===== config.mk =====
export PLATFORM = asap7
export DESIGN_NAME = fifo_wr_arbiter
export DESIGN_NICKNAME = d
export VERILOG_FILES = /design/src/rtl/fifo_arb_pkg.sv /design/src/rtl/fifo_wr_arbiter_rr_pick.sv /design/src/rtl/fifo_wr_arbiter.sv
export SDC_FILE = /design/constraint.sdc
export NUM_CORES = 1
export LEC_CHECK = 0
export ABC_CLOCK_PERIOD_IN_PS = 750
export BUFFER_PORTS_ARGS = -buffer_cell BUFx3_ASAP7_75t_R
export CORE_MARGIN = 1
export CORE_UTILIZATION = 54
export CORNER = TC
export CTS_BUF_LIST = BUFx4_ASAP7_75t_R BUFx8_ASAP7_75t_R BUFx16f_ASAP7_75t_R
export DETAILED_ROUTE_END_ITERATION = 10
export PLACE_DENSITY = 0.89
export SYNTH_ARGS = -nofsm -noshare
export SYNTH_HDL_FRONTEND = slang
export SYNTH_SLANG_ARGS = --single-unit
export TNS_END_PERCENT = 100

===== constraint.sdc =====
# times in ps, capacitances in fF
create_clock -name clk -period 750 [get_ports clk]
set_input_delay 37.5 -clock clk [delete_from_list [all_inputs] [get_ports clk]]
set_output_delay 37.5 -clock clk [all_outputs]
set_load 2 [all_outputs]

===== src/rtl/fifo_arb_pkg.sv =====
// Shared definitions for the FIFO write arbiter: default sizes, the
// burst FSM state type and the wrapping pointer increment.
package fifo_arb_pkg;

   localparam int N_REQ_DEF     = 4;
   localparam int MAX_BURST_DEF = 4;
   localparam int STALL_W       = 16;
   // requester index width; wide enough for the largest legal N_REQ (8)
   localparam int IDX_W         = 3;

   typedef enum logic {
      ST_IDLE  = 1'b0,
      ST_BURST = 1'b1
   } burst_state_t;

   // next requester index after p, wrapping from n-1 back to 0
   function automatic logic [IDX_W-1:0] ptr_inc(input logic [IDX_W-1:0] p, input int n);
      if (int'(p) + 1 >= n)
         return '0;
      else
         return p + IDX_W'(1);
   endfunction

endpackage


===== src/rtl/fifo_wr_arbiter_rr_pick.sv =====
// Rotating-priority picker: first set request at or after base, wrapping.
module rr_pick
   import fifo_arb_pkg::*;
#(
   parameter int N_REQ = N_REQ_DEF
) (
   input  logic [N_REQ-1:0] req,
   input  logic [IDX_W-1:0] base,
   output logic [IDX_W-1:0] winner,
   output logic             valid
);

   // scan offsets from the far end so the smallest offset from base wins
   always_comb begin
      winner = '0;
      valid  = 1'b0;
      for (int k = N_REQ - 1; k >= 0; k--) begin
         for (int i = 0; i < N_REQ; i++) begin
            if (req[i] && (i == (int'(base) + k) % N_REQ)) begin
               winner = IDX_W'(i);
               valid  = 1'b1;
            end
         end
      end
   end

endmodule


===== src/rtl/fifo_wr_arbiter.sv =====
// Round-robin arbiter for N requesters sharing one FIFO write port.
// Optional burst mode (macro FIFO_ARB_BURST_EN) lets one requester keep
// the port for up to MAX_BURST consecutive grants.
module fifo_wr_arbiter
   import fifo_arb_pkg::*;
#(
   parameter int N_REQ      = N_REQ_DEF,
   parameter int FIFO_WIDTH = 16,
   parameter int MAX_BURST  = MAX_BURST_DEF
) (
   input  logic                        clk,
   input  logic                        rst_n,
   input  logic [N_REQ-1:0]            req,
   input  logic [N_REQ*FIFO_WIDTH-1:0] req_data,
   input  logic                        fifo_full,
   input  logic                        fifo_almostfull,
   output logic                        fifo_wr_en,
   output logic [FIFO_WIDTH-1:0]       fifo_data_in,
   output logic [N_REQ-1:0]            gnt,
   output logic [STALL_W-1:0]          stall_cnt
);

   logic [IDX_W-1:0]      rr_ptr, rr_ptr_nxt;
   logic [IDX_W-1:0]      pick_base, pick_winner, win_idx;
   logic                  pick_valid, issue;
   logic [N_REQ-1:0]      gnt_nxt;
   logic [FIFO_WIDTH-1:0] data_nxt;

   // the write already in flight counts against an almost-full FIFO
   assign issue = pick_valid && !fifo_full && !(fifo_wr_en && fifo_almostfull);

   rr_pick #(.N_REQ(N_REQ)) u_pick (
      .req    (req),
      .base   (pick_base),
      .winner (pick_winner),
      .valid  (pick_valid)
   );

`ifdef FIFO_ARB_BURST_EN
   // state | meaning
   // ST_IDLE  | no owner; next issue goes to the round-robin winner
   // ST_BURST | owner holds the port while requesting and bcnt < MAX_BURST
   localparam int BCNT_W = $clog2(MAX_BURST + 1);

   burst_state_t      state, state_nxt;
   logic [IDX_W-1:0]  owner, owner_nxt;
   logic [BCNT_W-1:0] bcnt, bcnt_nxt;
   logic              owner_req, burst_end;

   // request line of the current owner
   always_comb begin
      owner_req = 1'b0;
      for (int i = 0; i < N_REQ; i++)
         if (owner == IDX_W'(i)) owner_req = req[i];
   end

   assign burst_end = (state == ST_BURST) && (!owner_req || bcnt == BCNT_W'(MAX_BURST));
   // on burst end the port is handed on in the same cycle, scanning past the owner
   assign pick_base = burst_end ? ptr_inc(owner, N_REQ) : rr_ptr;
   assign win_idx   = (state == ST_BURST && !burst_end) ? owner : pick_winner;

   // burst FSM state register
   always_ff @(posedge clk or negedge rst_n) begin
      if (!rst_n) begin
         state <= ST_IDLE;
         owner <= '0;
         bcnt  <= '0;
      end else begin
         state <= state_nxt;
         owner <= owner_nxt;
         bcnt  <= bcnt_nxt;
      end
   end

   // burst FSM next state; stalls on full keep the burst without counting
   always_comb begin
      state_nxt  = state;
      owner_nxt  = owner;
      bcnt_nxt   = bcnt;
      rr_ptr_nxt = rr_ptr;
      case (state)
         ST_IDLE: begin
            if (issue) begin
               state_nxt = ST_BURST;
               owner_nxt = win_idx;
               bcnt_nxt  = BCNT_W'(1);
            end
         end
         ST_BURST: begin
            if (burst_end) begin
               rr_ptr_nxt = ptr_inc(owner, N_REQ);
               if (issue) begin
                  owner_nxt = win_idx;
                  bcnt_nxt  = BCNT_W'(1);
               end else begin
                  state_nxt = ST_IDLE;
                  bcnt_nxt  = '0;
               end
            end else if (issue) begin
               bcnt_nxt = bcnt + BCNT_W'(1);
            end
         end
         default: state_nxt = ST_IDLE;
      endcase
   end
`else
   assign pick_base = rr_ptr;
   assign win_idx   = pick_winner;

   // pointer moves just past each winner
   always_comb begin
      rr_ptr_nxt = rr_ptr;
      if (issue) rr_ptr_nxt = ptr_inc(win_idx, N_REQ);
   end
`endif

   // one-hot grant and data mux for the selected requester
   always_comb begin
      gnt_nxt  = '0;
      data_nxt = '0;
      for (int i = 0; i < N_REQ; i++) begin
         if (win_idx == IDX_W'(i)) begin
            gnt_nxt[i] = 1'b1;
            data_nxt   = req_data[i*FIFO_WIDTH +: FIFO_WIDTH];
         end
      end
   end

   // registered write port, pointer and stall counter
   always_ff @(posedge clk or negedge rst_n) begin
      if (!rst_n) begin
         gnt          <= '0;
         fifo_wr_en   <= 1'b0;
         fifo_data_in <= '0;
         rr_ptr       <= '0;
         stall_cnt    <= '0;
      end else begin
         rr_ptr <= rr_ptr_nxt;
         if (issue) begin
            gnt          <= gnt_nxt;
            fifo_wr_en   <= 1'b1;
            fifo_data_in <= data_nxt;
         end else begin
            gnt        <= '0;
            fifo_wr_en <= 1'b0;
         end
         if (pick_valid && !issue && stall_cnt != '1)
            stall_cnt <= stall_cnt + STALL_W'(1);
      end
   end

endmodule


===== asap7_excerpts/config.mk =====
# From asap7/config.mk (excerpt)
# The design's config.mk overrides what is set with ?=.
export DONT_USE_CELLS          = *x1p*_ASAP7* *xp*_ASAP7*
export DONT_USE_CELLS          += SDF* ICG*
export PLACE_DENSITY ?= 0.60
export MIN_ROUTING_LAYER       ?= M2
export MIN_CLK_ROUTING_LAYER   ?= M4
export MAX_ROUTING_LAYER       ?= M7

===== asap7_excerpts/tech.lef =====
# From asap7/lef/asap7_tech_1x_201209.lef (excerpt)
LAYER M2
  TYPE ROUTING ;
  DIRECTION HORIZONTAL ;
  WIDTH 0.018 ;
  PITCH 0.045 0.036 ;
END M2
LAYER M3
  TYPE ROUTING ;
  DIRECTION VERTICAL ;
  PITCH 0.036 ;
  WIDTH 0.018 ;
END M3
LAYER M4
  TYPE ROUTING ;
  DIRECTION HORIZONTAL ;
  PITCH 0.048 ;
  WIDTH 0.024 ;
END M4
LAYER M5
  TYPE ROUTING ;
  DIRECTION VERTICAL ;
  PITCH 0.048 ;
  WIDTH 0.024 ;
END M5
LAYER M6
  TYPE ROUTING ;
  DIRECTION HORIZONTAL ;
  PITCH 0.064 ;
  WIDTH 0.032 ;
END M6
LAYER M7
  TYPE ROUTING ;
  DIRECTION VERTICAL ;
  PITCH 0.064 ;
  WIDTH 0.032 ;
  TYPE ROUTING ;
  DIRECTION VERTICAL ;
END M7
# From asap7/lef/asap7sc7p5t_28_R_1x_220121a.lef (excerpt)
SITE asap7sc7p5t
  CLASS CORE ;
  SIZE 0.054 BY 0.270 ;
END asap7sc7p5t

===== asap7_excerpts/setRC.tcl =====
# From asap7/setRC.tcl (excerpt)
# Resistance in kohm and capacitance in fF, per um of wire. Final timing uses extracted values instead.
set_layer_rc -layer M2 -resistance 4.62311E-02 -capacitance 1.84542E-01
set_layer_rc -layer M3 -resistance 3.63251E-02 -capacitance 1.53955E-01
set_layer_rc -layer M4 -resistance 2.03083E-02 -capacitance 1.89434E-01
set_layer_rc -layer M5 -resistance 1.93005E-02 -capacitance 1.71593E-01
set_layer_rc -layer M6 -resistance 1.18619E-02 -capacitance 1.76146E-01
set_layer_rc -layer M7 -resistance 1.25311E-02 -capacitance 1.47030E-01
set_wire_rc -signal -resistance 3.23151E-02 -capacitance 1.73323E-01
set_wire_rc -clock -resistance 5.13971E-02 -capacitance 1.44549E-01

===== asap7_excerpts/cells.lib =====
/* Excerpt of the cell library that the flow read, with its values unchanged. It holds, for a
   selection of cell families, the type with the most total area after synthesis of the first run.
   Some cells of the worst setup path after synthesis of the first run are included. Delay tables
   are given for some arcs of that path, cut to the rows and columns near its slews and loads. Of an
   arc's conditions, only those that set its delay on the path are kept. Further tables are
   examples, with their first few index points only. Units and nominal conditions, the same in each
   file, are given once. Other cells, attributes and tables are omitted. */
/* asap7/lib/NLDM/asap7sc7p5t_AO_RVT_TT_nldm_211120.lib.gz */
library (asap7sc7p5t_AO_RVT_TT_nldm_211120) {
  delay_model : table_lookup;
  capacitive_load_unit (1,ff);
  leakage_power_unit : "1pW";
  time_unit : "1ps";
  voltage_unit : "1V";
  input_threshold_pct_fall : 50;
  input_threshold_pct_rise : 50;
  nom_temperature : 25;
  nom_voltage : 0.7;
  output_threshold_pct_fall : 50;
  output_threshold_pct_rise : 50;
  slew_lower_threshold_pct_fall : 10;
  slew_lower_threshold_pct_rise : 10;
  slew_upper_threshold_pct_fall : 90;
  slew_upper_threshold_pct_rise : 90;
  operating_conditions (PVT_0P7V_25C) {
    process : 1;
    temperature : 25;
    voltage : 0.7;
  }
  power_lut_template (power_template_7x7_x1) {
    variable_1 : input_transition_time;
    variable_2 : total_output_net_capacitance;
  }
  cell (AO221x1_ASAP7_75t_R) {
    area : 0.1458;
    leakage_power () {
      value : 116.07;
    }
    pin (Y) {
      direction : output;
      function : "(A1 * A2) + (B1 * B2) + (C)";
      internal_power () {
        related_pin : "C";
        when : "(!A1 * !A2 * !B1 * !B2)";
        rise_power (power_template_7x7_x1) {
          index_1 ("5, 10");
          index_2 ("0.72, 1.44, 2.88");
          values ( \
            "0.0990244, 0.103006, 0.106744", \
            "0.0966452, 0.100456, 0.104457" \
          );
        }
      }
    }
    pin (A1) {
      direction : input;
      capacitance : 0.47191;
    }
    pin (A2) {
      direction : input;
      capacitance : 0.437606;
    }
    pin (B1) {
      direction : input;
      capacitance : 0.517836;
    }
    pin (B2) {
      direction : input;
      capacitance : 0.484954;
    }
    pin (C) {
      direction : input;
      capacitance : 0.481658;
    }
  }
}
/* asap7/lib/NLDM/asap7sc7p5t_INVBUF_RVT_TT_nldm_220122.lib.gz */
library (asap7sc7p5t_INVBUF_RVT_TT_nldm_211120) {
  cell (INVx1_ASAP7_75t_R) {
    area : 0.04374;
    leakage_power () {
      value : 51.1588;
    }
    pin (Y) {
      direction : output;
      function : "!A";
    }
    pin (A) {
      direction : input;
      capacitance : 0.619928;
    }
  }
}
/* asap7/lib/NLDM/asap7sc7p5t_OA_RVT_TT_nldm_211120.lib.gz */
library (asap7sc7p5t_OA_RVT_TT_nldm_211120) {
  cell (OA22x2_ASAP7_75t_R) {
    area : 0.1458;
    leakage_power () {
      value : 190.833;
    }
    pin (Y) {
      direction : output;
      function : "(A1 * B1) + (A1 * B2) + (A2 * B1) + (A2 * B2)";
    }
    pin (A1) {
      direction : input;
      capacitance : 0.547235;
    }
    pin (A2) {
      direction : input;
      capacitance : 0.585863;
    }
    pin (B1) {
      direction : input;
      capacitance : 0.500152;
    }
    pin (B2) {
      direction : input;
      capacitance : 0.554659;
    }
  }
}
/* asap7/lib/NLDM/asap7sc7p5t_SEQ_RVT_TT_nldm_220123.lib */
library (asap7sc7p5t_SEQ_RVT_TT_nldm_220123) {
  lu_table_template (delay_template_7x7) {
    variable_1 : input_net_transition;
    variable_2 : total_output_net_capacitance;
  }
  power_lut_template (passive_power_template_7x1) {
    variable_1 : input_transition_time;
  }
  cell (DFFASRHQNx1_ASAP7_75t_R) {
    area : 0.37908;
    leakage_power () {
      value : 288.555;
    }
    pin (QN) {
      direction : output;
      function : "IQN";
      timing () {
        related_pin : "CLK";
        timing_sense : non_unate;
        timing_type : rising_edge;
        cell_fall (delay_template_7x7) {
          index_1 ("5, 10");
          index_2 ("1.44, 2.88, 5.76");
          values ( \
            "58.133, 67.2161, 80.6453", \
            "59.8579, 68.9454, 82.3745" \
          );
        }
      }
    }
    pin (CLK) {
      direction : input;
      capacitance : 0.462899;
      internal_power () {
        when : "(!D * !RESETN * !SETN * !QN)";
        rise_power (passive_power_template_7x1) {
          index_1 ("5, 10, 20");
          values ( \
            "0.267014, 0.264108, 0.259228" \
          );
        }
      }
    }
    pin (D) {
      direction : input;
      capacitance : 0.561679;
    }
    pin (RESETN) {
      direction : input;
      capacitance : 0.73979;
    }
    pin (SETN) {
      direction : input;
      capacitance : 1.07945;
    }
    ff (IQN,IQNN) {
      clear : "!SETN";
      clocked_on : "CLK";
      next_state : "!D";
      preset : "!RESETN";
    }
  }
}
/* asap7/lib/NLDM/asap7sc7p5t_SIMPLE_RVT_TT_nldm_211120.lib.gz */
library (asap7sc7p5t_SIMPLE_RVT_TT_nldm_211120) {
  lu_table_template (delay_template_7x7_x1) {
    variable_1 : input_net_transition;
    variable_2 : total_output_net_capacitance;
  }
  cell (AND3x1_ASAP7_75t_R) {
    area : 0.08748;
    leakage_power () {
      value : 100.76;
    }
    pin (Y) {
      direction : output;
      function : "(A * B * C)";
    }
    pin (A) {
      direction : input;
      capacitance : 0.589755;
    }
    pin (B) {
      direction : input;
      capacitance : 0.553015;
    }
    pin (C) {
      direction : input;
      capacitance : 0.55229;
    }
  }
  cell (OR3x1_ASAP7_75t_R) {
    area : 0.08748;
    pin (Y) {
      direction : output;
      function : "(A) + (B) + (C)";
      timing () {
        related_pin : "C";
        timing_sense : positive_unate;
        timing_type : combinational;
        cell_fall (delay_template_7x7_x1) {
          index_1 ("10, 20, 40");
          index_2 ("2.88, 5.76");
          values ( \
            "38.621, 48.8835", \
            "40.6799, 50.9759", \
            "44.4442, 54.7112" \
          );
        }
      }
    }
    pin (A) {
      direction : input;
      capacitance : 0.591509;
    }
    pin (B) {
      direction : input;
      capacitance : 0.553062;
    }
    pin (C) {
      direction : input;
      capacitance : 0.553348;
    }
  }
  cell (OR3x2_ASAP7_75t_R) {
    area : 0.10206;
    pin (Y) {
      direction : output;
      function : "(A) + (B) + (C)";
      timing () {
        related_pin : "C";
        timing_sense : positive_unate;
        timing_type : combinational;
        cell_fall (delay_template_7x7_x1) {
          index_1 ("20, 40");
          index_2 ("1.44, 2.88, 5.76");
          values ( \
            "38.1917, 42.3487, 48.9779", \
            "42.0813, 46.2295, 52.843" \
          );
        }
      }
    }
    pin (A) {
      direction : input;
      capacitance : 0.59146;
    }
    pin (B) {
      direction : input;
      capacitance : 0.551112;
    }
    pin (C) {
      direction : input;
      capacitance : 0.58047;
    }
  }
  cell (OR4x1_ASAP7_75t_R) {
    area : 0.10206;
    pin (Y) {
      direction : output;
      function : "(A) + (B) + (C) + (D)";
      timing () {
        related_pin : "C";
        timing_sense : positive_unate;
        timing_type : combinational;
        cell_fall (delay_template_7x7_x1) {
          index_1 ("10, 20, 40, 80");
          index_2 ("1.44, 2.88, 5.76");
          values ( \
            "41.0928, 47.6996, 58.7343", \
            "43.1296, 49.7185, 60.7637", \
            "46.9748, 53.553, 64.5761", \
            "53.1594, 59.9944, 71.2785" \
          );
        }
      }
      timing () {
        related_pin : "D";
        timing_sense : positive_unate;
        timing_type : combinational;
        cell_fall (delay_template_7x7_x1) {
          index_1 ("40, 80");
          index_2 ("0.72, 1.44");
          values ( \
            "42.9612, 47.0284", \
            "47.8582, 52.0525" \
          );
        }
      }
    }
    pin (A) {
      direction : input;
      capacitance : 0.596175;
    }
    pin (B) {
      direction : input;
      capacitance : 0.551855;
    }
    pin (C) {
      direction : input;
      capacitance : 0.547777;
    }
    pin (D) {
      direction : input;
      capacitance : 0.567232;
    }
  }
  cell (XNOR2x1_ASAP7_75t_R) {
    area : 0.17496;
    pin (Y) {
      direction : output;
      function : "(A * B) + (!A * !B)";
      timing () {
        related_pin : "B";
        timing_sense : negative_unate;
        timing_type : combinational;
        when : "!A";
        cell_rise (delay_template_7x7_x1) {
          index_1 ("20, 40");
          index_2 ("0.72, 1.44");
          values ( \
            "13.9732, 17.0987", \
            "17.5456, 21.2578" \
          );
        }
      }
    }
    pin (A) {
      direction : input;
      capacitance : 1.51956;
    }
    pin (B) {
      direction : input;
      capacitance : 1.51635;
    }
  }
}

* Use of the excerpt's cells after synthesis of the first run
Cells by type:
- DFFASRHQNx1 | count 39, total area 14.784 um^2
- AO221x1 | count 18, total area 2.624 um^2
- OA22x2 | count 17, total area 2.479 um^2
- INVx1 | count 47, total area 2.056 um^2
- AND3x1 | count 15, total area 1.312 um^2
- OR3x1 | count 12, total area 1.050 um^2
- XNOR2x1 | count 6, total area 1.050 um^2
- OR4x1 | count 5, total area 0.510 um^2
- OR3x2 | count 1, total area 0.102 um^2
- other types (18) | count 77, total area 7.727 um^2
- all cells | count 237, total area 33.694 um^2

* Cell delays on the worst setup path before layout of the first run
No wires, ideal clock.
Launch: path type reg-to-reg, clock arrival at the launching flip-flop 0.0 ps
Arc by arc:
- DFFASRHQNx1 | arc CLK->QN, edges rise->fall, slew at the input 0.0 ps, load capacitance 3.26 fF, arc delay 67.3 ps
- OR4x1 | arc D->Y, edges fall->fall, slew at the input 40.6 ps, load capacitance 1.17 fF, arc delay 45.6 ps
- OR3x1 | arc C->Y, edges fall->fall, slew at the input 17.5 ps, load capacitance 3.07 fF, arc delay 40.8 ps
- OR3x2 | arc C->Y, edges fall->fall, slew at the input 27.7 ps, load capacitance 4.52 fF, arc delay 47.6 ps
- OR4x1 | arc C->Y, edges fall->fall, slew at the input 25.1 ps, load capacitance 1.52 fF, arc delay 44.5 ps
- XNOR2x1 | arc B->Y, edges fall->rise, slew at the input 20.0 ps, load capacitance 0.56 fF, arc delay 13.3 ps
At the end point: data arrival time 259.1 ps, required time 723.5 ps, path slack 464.5 ps

==> results of run 1 <==
[state kept, by name (all words and copies together) (netlist names)]
register / flops
fifo_data_in: 16
stall_cnt: 16
gnt: 4
pick_base: 2
fifo_wr_en: 1
[worst reg2reg max path: cells and delay by family (launching register included)]
| family | cells | stage delay [ps] |
|---|---|---|
| buffers and inverters | 2 | 115 |
| flip-flops | 1 | 57 |
| AND/OR/NAND/NOR | 2 | 82 |
| AO/OA/AOI/OAI | 1 | 84 |
[cells in the final DEF, fill, tap and decap left out, types with 7 or more instances in the layout]
master and n:
INVx1 47, OA22x2 17, AO221x1 18, AND2x2 14, AND3x1 15, AO22x1 8
OR3x1 12, BUFx3 108, DFFASRHQNx1 39, NOR2x1 7, AO21x1 12, TIEHIx1 39
[routing by layer]
metal / vias to the layer above / GRT usage, % / wire (um)
M1: 1063 / - / -
M2: 1485 / 19.3 / 233
M3: 230 / 18.7 / 348
M4: 61 / 6.45 / 130
M5: 2 / 3.57 / 48
M6: 0 / 0 / 0
M7: - / 0 / 0
[layout make-up]
class | count | area (um2) | share of cell area (%)
Multi-Input combinational cell | 138 | 15.8 | 34.1
Sequential cell | 39 | 14.8 | 31.8
Inverter | 47 | 2.06 | 4.42
Clock buffer | 8 | 0.962 | 2.07
Tap cell | 56 | 1.63 | 3.51
Tie cell | 39 | 1.71 | 3.67
Timing Repair Buffer | 109 | 9.52 | 20.5
[per-stage QoR]
| step | hold WS [ps] | instances |
|---|---|---|
| final | 5.74 | 436 |
| after detailed placement | 58.5 | 427 |
| after global placement | 58.5 | 427 |
| after global routing | 6.31 | 436 |
| after floorplan | 16.3 | 275 |
| after CTS | 5.72 | 436 |
[power by group]
group	internal [W]	total, W	switching, W
clock	0.0000233	0.0000425	0.0000193
combinational	0.0000605	0.000115	0.0000548
sequential	0.0000807	0.0000946	0.0000139
[worst paths after layout]
path	start	endpoint	slack, ps
max	fifo_wr_en	pick_base[1]	408
min	fifo_full	gnt[3]	6
max reg2reg	fifo_wr_en	pick_base[1]	408
min reg2reg	stall_cnt[15]	stall_cnt[15]	59
max in group asynchronous	rst_n	stall_cnt[10]	707
min in group asynchronous	rst_n	stall_cnt[2]	7
[logic make-up after synthesis]
| family | after synthesis | synth area share (%) |
|---|---|---|
| compound gates | 69 | 26.4 |
| simple gates | 59 | 15.6 |
| other cells | 1 | 0.130 |
| flops | 39 | 43.9 |
| xor+xnor | 10 | 5.02 |
| buf+inv | 59 | 8.96 |
==> flow_metrics.env, run 1 <==
export IMPL_port_buffers=108
export IMPL_syn_inst=237
export IMPL_tns_ps=0
export IMPL_cts_repair_resized=0
export IMPL_critPathKind="reg -> reg"
export IMPL_finClkSkew_ps=3.70
export IMPL_power_density_mw_per_mm2=5430
export IMPL_grt_first_pass_wirelength_um=1250
export IMPL_netlist_area_um2=33.7
export IMPL_synth_commonest_cells="INVx1, DFFASRHQNx1, AO221x1, OA22x2, AND3x1"
export IMPL_worst_ir_drop_vdd_uv=1690
export IMPL_worst_path_buf_inv=2
export IMPL_grt_pass1_vias=2709
export IMPL_cts_buffer_depth=2
export IMPL_setup_slack_ps=408
export IMPL_dieArea_um2=98.0
export IMPL_cp_required_ps=800
export IMPL_via_count=2841
export IMPL_ys_flop_type="DFFASRHQNx1"
export IMPL_synth_seq_cells=39
export IMPL_p_leak_nw=32.9
export IMPL_cp_top_family="buffers and inverters"
export IMPL_dp_slack_ps=390
export IMPL_fillers=314
export IMPL_layout_drive_gt1_share_pct=42.4
export IMPL_yosysSeqAreaShare_pct=43.9
export IMPL_die_x_um=9.90
export IMPL_fmax_mhz=2920
export IMPL_hp_class="in -> reg"
export IMPL_critical_path_max_stage_delay_ps=93
export IMPL_path_depth=5
export IMPL_stdcell_area_um2=46.5
export IMPL_drt_first_pass_iters=4
export IMPL_first_iter_violations=65
export IMPL_hold_violations=0
export IMPL_min_period_over_period_pct=45.6
export IMPL_grt_usage_pct=9.71
export IMPL_cp_slowest_cell="INVx1"
export IMPL_cts_buffers=5
export IMPL_dpl_instance_area_um2=45.5
export IMPL_yosysWarnings=1
export IMPL_clk_latency_ps=55
export IMPL_drc=0
export IMPL_syn_avg_cell_area_um2=0.142
export IMPL_max_cap_viol_count=0
export IMPL_cts_sinks=39
export IMPL_die_y_um=9.90
export IMPL_synthArstFlopShare_pct=100
export IMPL_rsz0062_at_grt="no"
export IMPL_place_hpwl_um=604
export IMPL_worstPathCellList="INVx1, AO221x1, INVx1, AND2x2, OR3x1"
export IMPL_setup_violations=0
export IMPL_min_period_ps=342
export IMPL_cts_root_buf="BUFx4"
export IMPL_end_kind="flop"
export IMPL_r2r_cells=5
export IMPL_antennaDiodeCount=0
export IMPL_drv_slew=0
export IMPL_num_nets_final=451
export IMPL_yosysUniqueCellTypes=27
export IMPL_routed_wl_um=761
export IMPL_start_util_pct=56.9
export IMPL_cts_htree_levels=2
export IMPL_cts_setup_buffers=0
export IMPL_relSlewSlack_pct=52.9
export IMPL_cp_max_fo=20
export IMPL_gr_total_overflow=0
export IMPL_p_total_w=0.000252
export IMPL_cts_hold_buf=1
export IMPL_pin_count=109
export IMPL_std_cell_rows=28
export IMPL_utilization_pct=78.6
export IMPL_drt_wirelength_per_cell_um=1.75
export IMPL_synth_most_common_cell="INVx1"
export IMPL_cts_tree="built"
export IMPL_finalWeightedCongestion=0.552
export IMPL_clk_pin_slew_ps=22
export IMPL_crit_arrival_ps=392
export IMPL_tightest_slew_ps=151
export IMPL_routed_via_density=6.52
export IMPL_synth_top_area_share_pct=43.9
export IMPL_hold_depth=3
export IMPL_ant_nets=0
export IMPL_yosysTopAreaCell="DFFASRHQNx1"
export IMPL_synth_top_cells_by_area="DFFASRHQNx1, AO221x1, OA22x2"
export IMPL_start_kind="flop"
export IMPL_coreArea_um2=59.2
export IMPL_grt_max_degree=40
export IMPL_cp_common_cell="INVx1"
export IMPL_status="finished clean"
export IMPL_area_growth_pct=38.0
Note: power is estimated with default switching activity, not from simulation.
==> run 2: changes to the inputs <==
Settings changed: ABC_AREA set to 1, ABC_CLOCK_PERIOD_IN_PS 750 to 280, CORE_UTILIZATION 54 to 48, PLACE_DENSITY 0.89 to 0.8.
Clock period 750 ps to 280 ps, I/O delays scaled along.
==> run 2 against run 1 <==
The run now ends with setup timing unresolved; synthesized area rose by 29%; critical path depth increased by 10; via count up 52%; sequential cell count did not move; first-iteration DRC count is 4.6% higher; combinational power increased to 11 times the previous value; register-to-register slack lost 470 ps; clock power rose by 140%; clock skew up 0.51 ps; die area up 35%; routed wire length rose by 71%; maximum frequency shrank 1.3%; critical endpoint is now fifo_data_in[11]; largest cell class unchanged.
==> flow_metrics.env, run 2 <==
export IMPL_start_kind="flop"
export IMPL_finalWeightedCongestion=0.568
export IMPL_cts_sinks=39
export IMPL_synth_top_area_share_pct=34.0
export IMPL_end_kind="flop"
export IMPL_yosysWarnings=1
export IMPL_multi_input_area_um2=25.2
export IMPL_setup_slack_ps=-66.6
export IMPL_min_period_ps=347
export IMPL_synth_top_cells_by_area="DFFASRHQNx1, NAND2x1, AOI21x1"
export IMPL_pin_count=109
export IMPL_cts_buffers=5
export IMPL_grt_usage_pct=11.9
export IMPL_wl_m4_um=167
export IMPL_timing_rr_start="pick_base[0]"
export IMPL_start_util_pct=50.1
export IMPL_status="finished with violations"
export IMPL_dieArea_um2=132
export IMPL_cts_buffer_depth=2
export IMPL_worst_ir_drop_vdd_uv=8640
export IMPL_violations="setup timing"
export IMPL_coreArea_um2=86.8
export IMPL_ys_flop_type="DFFASRHQNx1"
export IMPL_hold_violations=0
export IMPL_cp_max_fo=9
export IMPL_synth_commonest_cells="INVx1, NAND2x1, NOR2x1, AOI21x1, DFFASRHQNx1"
export IMPL_cp_common_cell="AOI21x1"
export IMPL_synth_seq_cells=39
export IMPL_cts_root_buf="BUFx4"
export IMPL_worstPathCellList="BUFx6f, INVx5, NAND2x2, INVx2, NAND2x1, OAI21x1, AOI21x1, OAI21x1, BUFx3, AOI211x1, BUFx6f, AOI21x1, NAND2x1, NOR2x1, AOI21x1"
export IMPL_drt_wirelength_per_cell_um=1.77
export IMPL_antennaDiodeCount=0
export IMPL_cp_required_ps=322
export IMPL_cts_tree="built"
export IMPL_fillers=348
export IMPL_via_count=4305
export IMPL_max_cap_viol_count=0
export IMPL_clk_pin_slew_ps=24
export IMPL_syn_avg_cell_area_um2=0.123
export IMPL_clk_latency_ps=56
export IMPL_grt_pass1_vias=4373
export IMPL_crit_arrival_ps=389
export IMPL_syn_inst=352
export IMPL_die_x_um=11.5
export IMPL_min_period_over_period_pct=124
export IMPL_layout_drive_gt1_share_pct=53.8
export IMPL_routed_wl_um=1300
export IMPL_hp_start="req_data[45]"
export IMPL_gr_total_overflow=0
export IMPL_cp_startpoint="pick_base[0]"
export IMPL_dpl_instance_area_um2=62.1
export IMPL_synthArstFlopShare_pct=100
export IMPL_netlist_area_um2=43.4
export IMPL_num_nets_final=738
export IMPL_grt_first_pass_wirelength_um=2050
export IMPL_regArea_um2=14.8
export IMPL_wl_m3_um=675
export IMPL_wl_m2_um=399
export IMPL_routed_via_density=5.87
export IMPL_critPathKind="reg -> reg"
export IMPL_drc=0
export IMPL_port_buffers=108
export IMPL_worst_path_buf_inv=5
export IMPL_yosysTopAreaCell="DFFASRHQNx1"
export IMPL_fmax_mhz=2890
export IMPL_utilization_pct=83.0
export IMPL_yosysUniqueCellTypes=31
export IMPL_std_cell_rows=34
export IMPL_final_common_cell="BUFx3"
export IMPL_tightest_slew_ps=180
export IMPL_rsz0062_at_grt="yes"
export IMPL_hp_class="in -> reg"
export IMPL_first_iter_violations=68
export IMPL_ant_nets=0
export IMPL_stdcell_area_um2=72.0
export IMPL_p_leak_nw=62.2
export IMPL_reg_largest_list="fifo_data_in: 16 flops, stall_cnt: 16 flops, gnt: 4 flops"
export IMPL_place_hpwl_um=805
export IMPL_finClkSkew_ps=4.21
export IMPL_grt_max_degree=40
export IMPL_power_density_mw_per_mm2=22700
export IMPL_drv_slew=0
export IMPL_route_top_layer_used="M5"
export IMPL_layout_cells_most_common_list="BUFx3, BUFx2, INVx1"
export IMPL_r2r_slack_ps=-67
export IMPL_setup_violations=39
export IMPL_cp_top_family="buffers and inverters"
export IMPL_relSlewSlack_pct=43.9
export IMPL_drt_first_pass_iters=2
export IMPL_critical_path_max_stage_delay_ps=62
export IMPL_area_growth_pct=65.8
export IMPL_cts_htree_levels=2
export IMPL_synth_most_common_cell="INVx1"
export IMPL_die_y_um=11.5
export IMPL_cp_slowest_cell="DFFASRHQNx1"
export IMPL_yosysSeqAreaShare_pct=34.0
## run 2: changes by cell type after synthesis, sizes merged, moves of 7 or more
cell / previous run / this run
OA22: 17 / 0
AO22: 8 / 0
AO221: 18 / 0
AND3: 15 / 7
INV: 47 / 71
NOR2: 7 / 44
AND2: 14 / 23
AOI21: 5 / 41
NOR3: 0 / 8
NAND2: 3 / 69
XNOR2: 10 / 0
OAI21: 1 / 8
OR3: 13 / 3
## run 2: cell families (layout without fill, tap and decap cells)
family          count (synthesis)  after routing  share of synthesized area [%]
compound gates                 63             63                           16.5
xor+xnor                        6              6                           2.22
buf+inv                        80            355                           10.1
flops                          39             39                           34.0
other cells                     1             39                          0.101
simple gates                  163            164                           37.0
## run 2: final timing paths
| path | endpoint | cells after the start |
|---|---|---|
| worst max-delay path | fifo_data_in[11] | 15 |
| worst min-delay path | fifo_data_in[13] | 5 |
| worst max register to register | fifo_data_in[11] | 15 |
| worst min register to register | stall_cnt[14] | 1 |
| max in group asynchronous | pick_base[1] | 3 |
| min in group asynchronous | stall_cnt[7] | 3 |
## run 2: where the power goes
| part | internal [W] | switching (W) | total [W] | leakage (nW) |
|---|---|---|---|---|
| Clock | 0.0000453 | 0.0000546 | 0.0000999 | 0.887 |
| Sequential | 0.000252 | 0.0000359 | 0.000288 | 6.92 |
| Combinational | 0.000586 | 0.000663 | 0.00125 | 54.4 |
| Total | 0.000883 | 0.000754 | 0.00164 | 62.2 |
## run 2: metal layers
metal,vias to the layer above,global-route usage (%)
M5,0,4.05
M3,349,26.2
M1,1661,-
M4,59,4.78
M2,2236,22.7
M6,0,0
M7,-,0
## run 2: layout make-up
type	instances	share of cell area, %
tie cells	39	2.37
inverters	71	4.68
well taps	68	2.75
clock inverters	1	0.0810
clock buffers	6	0.952
multi-input cells	233	35.0
repair buffers	277	33.6
flip-flops and latches	39	20.5
## run 2: repair_timing
action                                  4_1_cts  5_1_grt
hold buffers                                 82        0
gates cloned                                  3        0
gates resized for setup                      20        8
pin swaps                                    23       13
endpoints found under the setup margin       38       39
hold endpoints to repair                     55        0
setup buffers                                15        4
## run 2: worst register-to-register path, delay by kind of cell, from the launching register on
family	cells	stage delay [ps]
buf+inv	5	104
compound gates	6	102
simple gates	4	64
flops	1	62
## run 2: stage by stage
step | hold slack (ps) | cells | power (W) | setup slack [ps] | TNS [ps]
2_1_floorplan | -7.16 | 390 | 0.00102 | -79.1 | -1951
3_3_place_gp | 35.5 | 624 | 0.00136 | -57.8 | -1682
3_5_place_dp | 35.5 | 624 | 0.00137 | -63.1 | -1858
4_1_cts | 5.94 | 731 | 0.00158 | -53.7 | -1648
5_1_grt | 7.12 | 734 | 0.00169 | -78.5 | -2423
6_report | 7.16 | 734 | 0.00164 | -66.6 | -1985
==> run 3: changes to the inputs <==
Settings changed: CORE_UTILIZATION 48 to 45, PLACE_DENSITY 0.8 to 0.76.
==> run 3 against run 2 <==
The flow still finishes with violations (setup timing); worst setup slack better by 6.7 ps; global-route usage down 1.5 points; total power fell by 2.2%; combinational power fell by 3%; largest cell class unchanged; highest routed layer unchanged.
==> flow_metrics.env, run 3 (synthesis gave the netlist of run 2 again) <==
export IMPL_status="finished with violations"
export IMPL_violations="setup timing"
export IMPL_coreArea_um2=95.0
export IMPL_hp_start="req_data[63]"
export IMPL_area_growth_pct=66.0
export IMPL_p_clk_share_pct=6.8
export IMPL_clk_latency_ps=57
export IMPL_pin_count=109
export IMPL_cp_required_ps=321
export IMPL_max_cap_viol_count=0
export IMPL_drc=0
export IMPL_start_util_pct=45.7
export IMPL_gr_total_overflow=0
export IMPL_routed_via_density=5.60
export IMPL_p_sw_w=0.000729
export IMPL_hp_class="in -> reg"
export IMPL_hold_violations=0
export IMPL_cp_top_family="buffers and inverters"
export IMPL_drt_first_pass_iters=2
export IMPL_crit_arrival_ps=381
export IMPL_num_nets_final=739
export IMPL_relSlewSlack_pct=44.7
export IMPL_r2r_slack_ps=-60
export IMPL_setup_slack_ps=-59.9
export IMPL_end_kind="flop"
export IMPL_cts_htree_levels=2
export IMPL_wl_m3_um=596
export IMPL_setup_violations=38
export IMPL_die_y_um=11.8
export IMPL_cp_common_cell="AOI21x1"
export IMPL_reg_largest_list="fifo_data_in: 16 flops, stall_cnt: 16 flops, gnt: 4 flops"
export IMPL_worst_ir_drop_vdd_uv=8980
export IMPL_port_buffers=108
export IMPL_drv_slew=0
export IMPL_layout_drive_gt1_share_pct=53.3
export IMPL_grt_usage_pct=10.4
export IMPL_power_density_mw_per_mm2=22200
export IMPL_timing_rr_start="pick_base[0]"
export IMPL_wl_m4_um=153
export IMPL_switching_share_pct=45.5
export IMPL_layout_cells_most_common_list="BUFx3, BUFx2, INVx1"
export IMPL_via_count=4142
export IMPL_grt_max_degree=40
export IMPL_die_x_um=11.8
export IMPL_worst_path_buf_inv=5
export IMPL_p_leak_nw=62.2
export IMPL_p_total_w=0.00160
export IMPL_rsz0062_at_grt="yes"
export IMPL_ant_nets=0
export IMPL_drt_wirelength_per_cell_um=1.56
export IMPL_first_iter_violations=52
export IMPL_cp_max_fo=15
export IMPL_cts_buffer_depth=2
export IMPL_start_kind="flop"
export IMPL_cts_root_buf="BUFx4"
export IMPL_critPathKind="reg -> reg"
export IMPL_p_comb_share_pct=75.5
export IMPL_antennaDiodeCount=0
export IMPL_p_int_w=0.000872
export IMPL_worstPathCellList="BUFx6f, INVx5, NAND2x2, INVx2, NAND2x1, OAI21x1, AOI21x1, OAI21x1, BUFx3, AOI211x1, BUFx6f, AOI21x1, NAND2x1, NOR2x1, AOI21x1"
export IMPL_final_common_cell="BUFx3"
export IMPL_finalWeightedCongestion=0.572
export IMPL_finClkSkew_ps=3.99
export IMPL_cts_tree="built"
export IMPL_std_cell_rows=36
export IMPL_fmax_mhz=2940
export IMPL_critical_path_max_stage_delay_ps=62
export IMPL_grt_pass1_vias=4176
export IMPL_cp_slowest_cell="DFFASRHQNx1"
export IMPL_routed_wl_um=1150
export IMPL_cts_buffers=5
export IMPL_grt_first_pass_wirelength_um=1870
export IMPL_wl_m2_um=357
export IMPL_place_hpwl_um=819
export IMPL_cts_sinks=39
export IMPL_min_period_over_period_pct=121
export IMPL_min_period_ps=340
export IMPL_tightest_slew_ps=177
export IMPL_seqPwrFrac_pct=17.7
export IMPL_dp_slack_ps=-62.6
export IMPL_cp_startpoint="pick_base[0]"
export IMPL_clk_pin_slew_ps=27
export IMPL_dieArea_um2=140
[run 3: changes by cell type in the layout (fill, tap and decap cells not counted), moves of 2 or more]
| cell | change |
|---|---|
| NAND2x1 | +7 |
| NAND2x2 | -7 |
| BUFx6f | -2 |
| BUFx3 | +3 |
[run 3: area by class of cell]
cell class / count / area (um2)
inverters: 71 / 3.34
clock inverters: 2 / 0.190
well taps: 72 / 2.10
multi-input cells: 233 / 25.1
fillers: 480 / 22.9
flip-flops and latches: 39 / 14.8
clock buffers: 6 / 0.685
repair buffers: 278 / 24.2
tie cells: 39 / 1.71
[run 3: through the flow]
step / util [%] / hold slack, ps / cell area [um2] / setup TNS (ps) / cells
2_1_floorplan: - / -7.16 / 45.2 / -1951 / 390
3_3_place_gp: 65.4 / 35.7 / 62.1 / -1621 / 627
3_5_place_dp: 65.4 / 36.1 / 62.1 / -1863 / 627
4_1_cts: 74.7 / 6.35 / 70.9 / -1659 / 731
5_1_grt: 75.9 / 7.24 / 72.1 / -2198 / 740
6_report: 75.9 / 6.57 / 72.1 / -1702 / 740
[run 3: timing repair]
action | CTS | global route
hold buffers | 82 | 0
endpoints found under the setup margin | 37 | 39
resized for setup | 16 | 6
pin swaps | 23 | 22
hold endpoints to repair | 55 | 0
setup buffers | 14 | 9
cloned | 1 | 0
[run 3: power groups by stage]
stage               sequential [W]  combinational, W  clock, W
floorplan                 0.000285          0.000732         0
global placement          0.000287           0.00107         0
detailed placement        0.000289           0.00108         0
CTS                       0.000284           0.00118  0.000110
global route              0.000287           0.00126  0.000114
finish                    0.000283           0.00121  0.000108
[run 3: worst paths after layout]
path | to | depth (start not counted)
worst max-delay path | fifo_data_in[9] | 15
worst min-delay path | fifo_data_in[15] | 6
worst max register to register | fifo_data_in[9] | 15
worst min register to register | stall_cnt[14] | 1
max in group asynchronous | fifo_data_in[1] | 3
min in group asynchronous | stall_cnt[8] | 3
[run 3: tightest hold or removal path, delay by kind of cell]
kind	cells	cell delay, ps
buf+inv	3	38
simple gates	2	20
compound gates	1	9
[run 3: metal layers]
layer | vias up | part of all wire [%] | track usage, %
M1 | 1663 | - | -
M2 | 2140 | 31 | 19.7
M3 | 283 | 52 | 22.9
M4 | 56 | 13 | 5.12
M5 | 0 | 3.9 | 2.86
M6 | 0 | 0 | 0
M7 | - | 0 | 0
